[src/rtl/mem_arbiter.sv]
// Two-requester (fetch/data) arbiter onto a single-port 1-cycle-latency memory; grant is same-cycle combinational, response N+1.
// Data normally wins; a fetch that has lost MAX_WAIT consecutive cycles wins next. Losers simply hold req until granted.
module mem_arbiter #(
    parameter int ADDR_WIDTH = 12,
    parameter int MAX_WAIT   = 4
) (
    input  logic                  clk,
    input  logic                  rst,

    input  logic                  i_req,
    input  logic [ADDR_WIDTH-1:0] i_addr,
    output logic                  i_gnt,
    output logic                  i_rvalid,
    output logic [31:0]           i_rdata,

    input  logic                  d_req,
    input  logic                  d_we,
    input  logic [3:0]            d_wstrb,
    input  logic [ADDR_WIDTH-1:0] d_addr,
    input  logic [31:0]           d_wdata,
    output logic                  d_gnt,
    output logic                  d_rvalid,
    output logic [31:0]           d_rdata,

    output logic                  mem_en,
    output logic [3:0]            mem_we,
    output logic [ADDR_WIDTH-1:0] mem_addr,
    output logic [31:0]           mem_wdata,
    input  logic [31:0]           mem_rdata
);

    localparam logic [3:0] LP_MAX_WAIT = 4'(MAX_WAIT);

    logic [3:0] r_wait_cnt;
    logic       r_i_owner;
    logic       r_d_owner;
    logic       w_fetch_wins;

    // Fetch wins when alone, or when it has been starved for MAX_WAIT cycles.
    assign w_fetch_wins = i_req && (!d_req || (r_wait_cnt == LP_MAX_WAIT));

    assign i_gnt     = !rst && w_fetch_wins;
    assign d_gnt     = !rst && d_req && !w_fetch_wins;

    assign mem_en    = i_gnt || d_gnt;
    assign mem_we    = (d_gnt && d_we) ? d_wstrb : 4'b0000;
    assign mem_addr  = d_gnt ? d_addr : i_addr;
    assign mem_wdata = d_gnt ? d_wdata : 32'h0;

    always_ff @(posedge clk) begin
        if (rst) begin
            r_wait_cnt <= 4'd0;
            r_i_owner  <= 1'b0;
            r_d_owner  <= 1'b0;
        end else begin
            r_i_owner <= i_gnt;
            r_d_owner <= d_gnt;
            if (!i_req || i_gnt) begin
                r_wait_cnt <= 4'd0;
            end else if (r_wait_cnt != LP_MAX_WAIT) begin
                r_wait_cnt <= r_wait_cnt + 4'd1;
            end
        end
    end

    // Gated by rst so a response already registered when reset arrives is never seen.
    assign i_rvalid = r_i_owner && !rst;
    assign d_rvalid = r_d_owner && !rst;
    assign i_rdata  = mem_rdata;
    assign d_rdata  = mem_rdata;

endmodule
[config.mk]
export PLATFORM = asap7
export DESIGN_NAME = mem_arbiter
export DESIGN_NICKNAME = d
export VERILOG_FILES = /design/src/rtl/mem_arbiter.sv
export SDC_FILE = /design/constraint.sdc
export NUM_CORES = 1
export LEC_CHECK = 0
export ABC_AREA = 1
export BUFFER_PORTS_ARGS = -buffer_cell BUFx2_ASAP7_75t_R
export CAP_MARGIN = 0
export CELL_PAD_IN_SITES_DETAIL_PLACEMENT = 0
export CELL_PAD_IN_SITES_GLOBAL_PLACEMENT = 2
export CORE_ASPECT_RATIO = 1.25
export CORE_UTILIZATION = 13
export CORNER = BC
export DETAILED_ROUTE_END_ITERATION = 7
export GPL_ROUTABILITY_DRIVEN = 1
export HOLD_SLACK_MARGIN = 2.0
export PLACE_DENSITY_LB_ADDON = 0.1
export SETUP_SLACK_MARGIN = 30.0
export SLEW_MARGIN = 20
export SYNTH_ARGS = -nofsm -noshare
export SYNTH_HDL_FRONTEND = slang
export SYNTH_SLANG_ARGS = --single-unit
[constraint.sdc]
# times in ps, capacitances in fF
create_clock -name clk -period 230 [get_ports clk]
set_input_delay 46 -clock clk [delete_from_list [all_inputs] [get_ports clk]]
set_output_delay 46 -clock clk [all_outputs]
set_load 5 [all_outputs]
==> results of run 1 <==
==> sequential cells by signal (all words and copies together), names as in the netlist <==
name,flops
r_wait_cnt,4
r_d_owner,1
r_i_owner,1
==> cell families after synthesis <==
kind of cell    count (synthesis)  share of synthesized area
flops                           6                      0.101
buf+inv                        81                      0.333
xor+xnor                        2                     0.0185
compound gates                 17                      0.113
simple gates                   79                      0.435
==> repair_timing <==
| item | 4_1_cts | 5_1_grt |
|---|---|---|
| setup buffers | 7 | 1 |
| gates cloned | 3 | 1 |
| pin swaps | 6 | 4 |
| endpoints found under the setup margin | 50 | 50 |
| gates resized for setup | 128 | 21 |
==> stage by stage <==
| stage | setup TNS (ps) | hold slack [ps] | power [mW] | util |
|---|---|---|---|---|
| floorplan | 0 | 41.9 | 0.175 | - |
| global placement | 0 | 46.4 | 0.167 | 0.191 |
| detailed placement | 0 | 45.9 | 0.166 | 0.191 |
| CTS | -284 | 24.5 | 0.241 | 0.229 |
| global route | -650 | 24.6 | 0.255 | 0.238 |
| finish | -340 | 24.4 | 0.246 | 0.238 |
==> worst max path at each step <==
stage,start,end,cells after the start
floorplan,r_wait_cnt[2],mem_wdata[18],6
global placement,d_req,mem_addr[5],9
detailed placement,d_req,mem_addr[5],9
CTS,r_wait_cnt[2],mem_wdata[19],8
global route,r_wait_cnt[2],mem_addr[2],8
finish,r_wait_cnt[2],mem_wdata[31],8
==> area by class of cell <==
cell class	count	area share
timing repair buffer	133	0.455
clock buffer	3	0.00988
multi-input combinational	98	0.373
inverter	11	0.0169
sequential	6	0.0565
tap	94	0.0885
==> routing by layer <==
| metal | routed length [um] | up-vias | track usage |
|---|---|---|---|
| M6 | 2 | 0 | 0.00320 |
| M1 | - | 631 | - |
| M3 | 283 | 140 | 0.0785 |
| M4 | 84 | 113 | 0.0204 |
| M5 | 63 | 27 | 0.0223 |
| M7 | 0 | - | 0 |
| M2 | 188 | 700 | 0.0648 |
==> cells in the mapped netlist, drive strengths merged <==
master	instances
BUF	70
AND2	32
NAND2	28
OAI21	13
INV	11
NOR2	10
DFFHQN	6
NOR3	5
AOI21	2
OA21	2
OR2	2
XOR2	2
AND4	1
NAND3	1
==> power by group <==
part	switching (mW)	total, mW	leakage (nW)	internal, mW
clock network	0.0156	0.0466	0.228	0.0310
logic	0.0752	0.158	22.5	0.0831
registers	0.000658	0.0411	0.980	0.0405
total	0.0915	0.246	23.7	0.155
==> metrics, run 1 <==
outcome finished with violations; failing checks setup timing; origin of the critical flop-to-flop path r_wait_cnt[0]; detailed placer's ending HPWL 489 um; area of the core region 130 um2; gr usage total 0.0384; FF/Latch Area between 1.5 and 2 um2; capturing element type of the critical path output pin; initial standard-cell utilization of the core 0.133; Detailed Route Iter0 Violations 24; Routed WL 622 um; relative max-transition margin 0.852; insertion delay to the later sink of the worst-skew pair 34 ps; wire length per cell 1.80 um; Clock Tree Root BUFx4_ASAP7_75t_R; largest delay contributor family on the critical path buffers and inverters; CP arrival 195 ps; top library cells by usage in the layout, fill and taps aside 67 x BUFx2_ASAP7_75t_R, 36 x BUFx6f_ASAP7_75t_R, 22 x AND2x4_ASAP7_75t_R; I/O pin count 214; CTS tree done; startpoint of the lowest-slack hold path i_req; Post-Layout Inst Area just over 30 um2; post-synthesis cell area 17.3 um2; Cell Count, Final, Fillers Out between 300 and 400; Crit Reg-Reg Endpoint r_wait_cnt[3]; area occupied by multi-input gates around 12 um2; vias after detailed routing 1611; Die Wd 12.3 um; share of the yosys chip area belonging to registers 0.101; Syn Inst Count 185; total CTS buffers 3; layout overhead on the synthesized area 78.7%; list of cells traversed by the critical path INVx2 > NAND2x2 > NOR2x2 > AOI21x1 > BUFx6f > BUFx16f > AND2x4 > BUFx6f; P_leak 23.7 nW; minimum clock period 241 ps; final number of max-transition violations 0; CP Class reg -> out; number of hold buffers added after CTS 0; slack of the critical path -10.7 ps; number of antenna cells inserted 0; kind of start point of the critical path flop; level count of the clock H-tree 1; depth of the worst hold-timing path 2; antenna viol nets, final 0; maximum number of pins on one net before global-route repair 24; GR Overflow Total 0; most area-hungry cell type in the Yosys netlist BUFx2_ASAP7_75t_R; residual DRC count 0; Worst Tran Pin Value around 47 ps; via count of the first global-routing pass 1642; share of final-layout standard cells stronger than drive strength 1 0.749; delay of the slowest cell on the worst path 41 ps; gpl congestion between 0.5 and 0.6; total power density per cell area 7940 mW/mm2; worst path required time 184 ps; Layout Skew 1.09 ps; synthesized flop and latch total 6; critical path fanouts, max 6; endpoint of the worst hold-timing path r_d_owner; clock-pin slew reported for the worst setup and hold paths after clock tree synthesis 8 ps; number of rows in the core area 47; total nets after synthesis 282; Crit path top cell by count BUFx6f_ASAP7_75t_R; CP max stage cell DFFHQNx1_ASAP7_75t_R; CTS sink cnt 6; placed inst area 24.9 um2; worst path buffer plus inverter count 4; worst reg-to-reg setup slack 102 ps; # nets final 350; post-synthesis average cell area 0.0937 um2; Setup Viol. Count Final 45; die height 14.9 um; full die area 184 um2; unrepaired setup endpoints after global routing true; placement-stage worst setup slack 6.29 ps; leading cell type in the layout, fill and taps excluded BUFx2_ASAP7_75t_R; yosys warns 1; vias per cell 4.67; placed insts 330; distinct cell type count of the synthesized netlist 20; fraction of synthesized cell area taken by the top area cell type 0.278; First-pass DRT Iterations 2; count of input and output buffers 117; Max rail drop VDD 1.38 mV; # fillers just over 600; Max Cap Violations 0; min-delay worst type in -> reg; wire length of the first global-routing pass 883 um; final hold violations 0; fraction of the cycle the final worst path needs 1.05; Reg2Reg Depth 5; maximum clock rate 4.15 GHz; Clock Tree Buf Depth 2; ranking of synthesized cells by area BUFx2_ASAP7_75t_R 28%, AND2x2_ASAP7_75t_R 16%, NAND2x1_ASAP7_75t_R 14%
Note: power is estimated with default switching activity, not from simulation.
==> run 2: changes to the inputs <==
--- a/config.mk
+++ b/config.mk
@@ -10,7 +10,6 @@
 export CAP_MARGIN = 0
 export CELL_PAD_IN_SITES_DETAIL_PLACEMENT = 0
 export CELL_PAD_IN_SITES_GLOBAL_PLACEMENT = 2
-export CORE_ASPECT_RATIO = 1.25
 export CORE_UTILIZATION = 13
 export CORNER = BC
 export DETAILED_ROUTE_END_ITERATION = 7
==> metrics, run 2 (synthesis gave the netlist of run 1 again) <==
outcome finished with violations; failing checks setup timing; worst reg-to-reg setup slack 88 ps (-15 ps); number of rows in the core area 42 (-11%); worst path buffer plus inverter count 4 (unchanged); Logic pwr share 0.647 (+0.004); GR Overflow Total 0 (unchanged); Max rail drop VDD 1.62 mV (+18%); global-route track usage on M3 0.0624 (-0.0160); die height 13.5 um (-9.1%); Reg2Reg Depth 7 (+2); GR peak layer M2; final number of max-transition violations 0 (unchanged); # fillers 598 (-3.2%); area of the core region 130 um2 (+0.18%); critical path fanouts, max 7 (+1); Routed M2 length 211 um (+12%); residual DRC count 0 (unchanged); placed insts 321 (-2.7%); Cell Count, Final, Fillers Out 338 (-2.0%); # nets final 353 (+0.86%); level count of the clock H-tree 1 (unchanged); proportion of power drawn by flip-flops and latches 0.166 (about the same); global-route track usage on M4 0.0294 (+0.00900); wire length of the first global-routing pass 865 um (-2.0%); Worst Tran Pin Value 44.0 ps (-3.44 ps); CP Class reg -> out; full die area 184 um2 (-0.16%); CTS tree done; worst hold-check slack 23.0 ps (-1.43 ps); Crit path top cell by count NAND2x1_ASAP7_75t_R; kind of start point of the critical path flop; wire length per cell 1.78 um (-1.2%); vias per cell 4.83 (+3.5%); Crit Reg-Reg Endpoint r_wait_cnt[2]; list of cells traversed by the critical path INVx2 > NAND2x2 > NOR2x2 > AOI21x1 > BUFx6f > BUFx12f > NAND2x1 > NAND2x1 > BUFx3; gr usage total 0.0380 (-0.000343); CP max stage cell DFFHQNx1_ASAP7_75t_R; unrepaired setup endpoints after global routing true; top library cells by usage in the layout, fill and taps aside 67 x BUFx2_ASAP7_75t_R, 39 x BUFx6f_ASAP7_75t_R, 25 x BUFx3_ASAP7_75t_R; CP arrival 190 ps (-5 ps); number of hold buffers added after CTS 0 (unchanged); gpl congestion 0.554 (+8.1%); initial standard-cell utilization of the core 0.133 (-0.000239); fraction of the cycle the final worst path needs 1.02 (-0.0218); startpoint of the lowest-slack hold path i_req; Routed WL 602 um (-3.2%); slack of the critical path -5.73 ps (+5.01 ps); registers with the most flip-flops r_wait_cnt x4, r_d_owner x1, r_i_owner x1; switch share 0.376 (+0.00420); antenna viol nets, final 0 (unchanged); clock share of power 0.187 (-0.002); maximum clock rate 4.24 GHz (+2.1%); Max Cap Violations 0 (unchanged); minimum clock period 236 ps (-5.01 ps); wire length on M3 219 um (-23%); leading cell type in the layout, fill and taps excluded BUFx2_ASAP7_75t_R; Die Wd 13.5 um (+9.9%); detailed placer's ending HPWL 503 um (+2.9%); switching power summed over all nets 0.0932 mW (+1.9%); share of final-layout standard cells stronger than drive strength 1 0.803 (+0.0541); P_leak 24.0 nW (+1.2%); layout overhead on the synthesized area 78.2%; relative max-transition margin 0.862 (+0.0107); Largest register FFs 4 (unchanged); register ranked first by flip-flop count r_wait_cnt; capturing element type of the critical path output pin; endpoint of the worst hold-timing path r_d_owner; maximum number of pins on one net before global-route repair 14 (-42%); number of antenna cells inserted 0 (unchanged); depth of the worst hold-timing path 2 (unchanged); internal power component 0.155 mW (about the same); GRT M2 Usage 0.0787 (+0.0140); Clock Tree Buf Depth 2 (unchanged); First-pass DRT Iterations 2 (unchanged); M4 wire length 111 um (+32%); Detailed Route Iter0 Violations 7 (-71%); CTS sink cnt 6 (unchanged); largest delay contributor family on the critical path buffers and inverters; vias after detailed routing 1633 (+1.4%); count of input and output buffers 117 (unchanged); min-delay worst type in -> reg; Layout Skew 0.630 ps (-0.455 ps); insertion delay to the later sink of the worst-skew pair 34 ps (about the same); I/O pin count 214 (unchanged); Setup Viol. Count Final 41 (-8.9%); total CTS buffers 3 (unchanged); delay of the slowest cell on the worst path 41 ps (about the same); total power density per cell area 8020 mW/mm2 (+1.0%); worst path required time 184 ps (about the same); clock-pin slew reported for the worst setup and hold paths after clock tree synthesis 9 ps (about the same); via count of the first global-routing pass 1517 (-7.6%); origin of the critical flop-to-flop path r_wait_cnt[0]; final hold violations 0 (unchanged); Clock Tree Root BUFx4_ASAP7_75t_R
## run 2: changes by cell type in the layout (fill, tap and decap cells not counted), moves of 3 or more
cell / previous run / this run
AND2x4_ASAP7_75t_R: 22 / 17
AND2x2_ASAP7_75t_R: 10 / 15
BUFx3_ASAP7_75t_R: 17 / 25
BUFx6f_ASAP7_75t_R: 36 / 39
BUFx4f_ASAP7_75t_R: 8 / 1
NAND2x2_ASAP7_75t_R: 9 / 20
NAND2x1_ASAP7_75t_R: 19 / 8
## run 2: worst max-delay path by stage
stage,cells after the start,slack (ps),to,startpoint
finish,9,-6,mem_addr[0],r_wait_cnt[2]
detailed placement,9,9,mem_addr[4],d_req
floorplan,6,22,mem_wdata[18],r_wait_cnt[2]
CTS,9,-7,mem_addr[2],r_wait_cnt[2]
global placement,9,9,mem_addr[6],d_req
global route,9,-15,mem_addr[2],r_wait_cnt[2]
## run 2: layer usage
| layer | share of wire | vias up |
|---|---|---|
| M6 | 0.0050 | 0 |
| M7 | 0 | - |
| M5 | 0.093 | 30 |
| M3 | 0.36 | 140 |
| M1 | - | 637 |
| M4 | 0.18 | 115 |
| M2 | 0.35 | 711 |
## run 2: repair_timing
| item | 4_1_cts | 5_1_grt |
|---|---|---|
| pin swaps | 19 | 11 |
| gates cloned | 3 | 0 |
| setup buffers | 8 | 3 |
| endpoints found under the setup margin | 50 | 50 |
| gates resized for setup | 148 | 10 |
## run 2: power by group through the flow
stage	Clock, mW	Combinational, mW	Sequential (mW)
after floorplan	0	0.133	0.0420
after global placement	0	0.123	0.0421
after detailed placement	0	0.122	0.0421
after CTS	0.0474	0.158	0.0411
after global routing	0.0486	0.166	0.0412
final	0.0463	0.160	0.0411
## run 2: metrics by stage
step | util | setup TNS (ps) | worst slack, ps | cell area [um2] | power (mW)
4_1_cts | 0.230 | -183 | -6.92 | 30.0 | 0.247
3_3_place_gp | 0.187 | 0 | 8.71 | 24.4 | 0.166
2_1_floorplan | - | 0 | 21.8 | 18.2 | 0.175
6_report | 0.237 | -109 | -5.73 | 30.9 | 0.248
5_1_grt | 0.237 | -526 | -14.8 | 30.9 | 0.256
3_5_place_dp | 0.187 | 0 | 8.62 | 24.4 | 0.164
## run 2: layout make-up
type / instances / area (um2) / share of cell area
clock buffer: 3 / 0.306 / 0.00991
inverter: 11 / 0.554 / 0.0179
multi-input combinational: 98 / 11.9 / 0.386
sequential: 6 / 1.75 / 0.0566
tap: 84 / 2.45 / 0.0793
timing repair buffer: 136 / 13.9 / 0.451
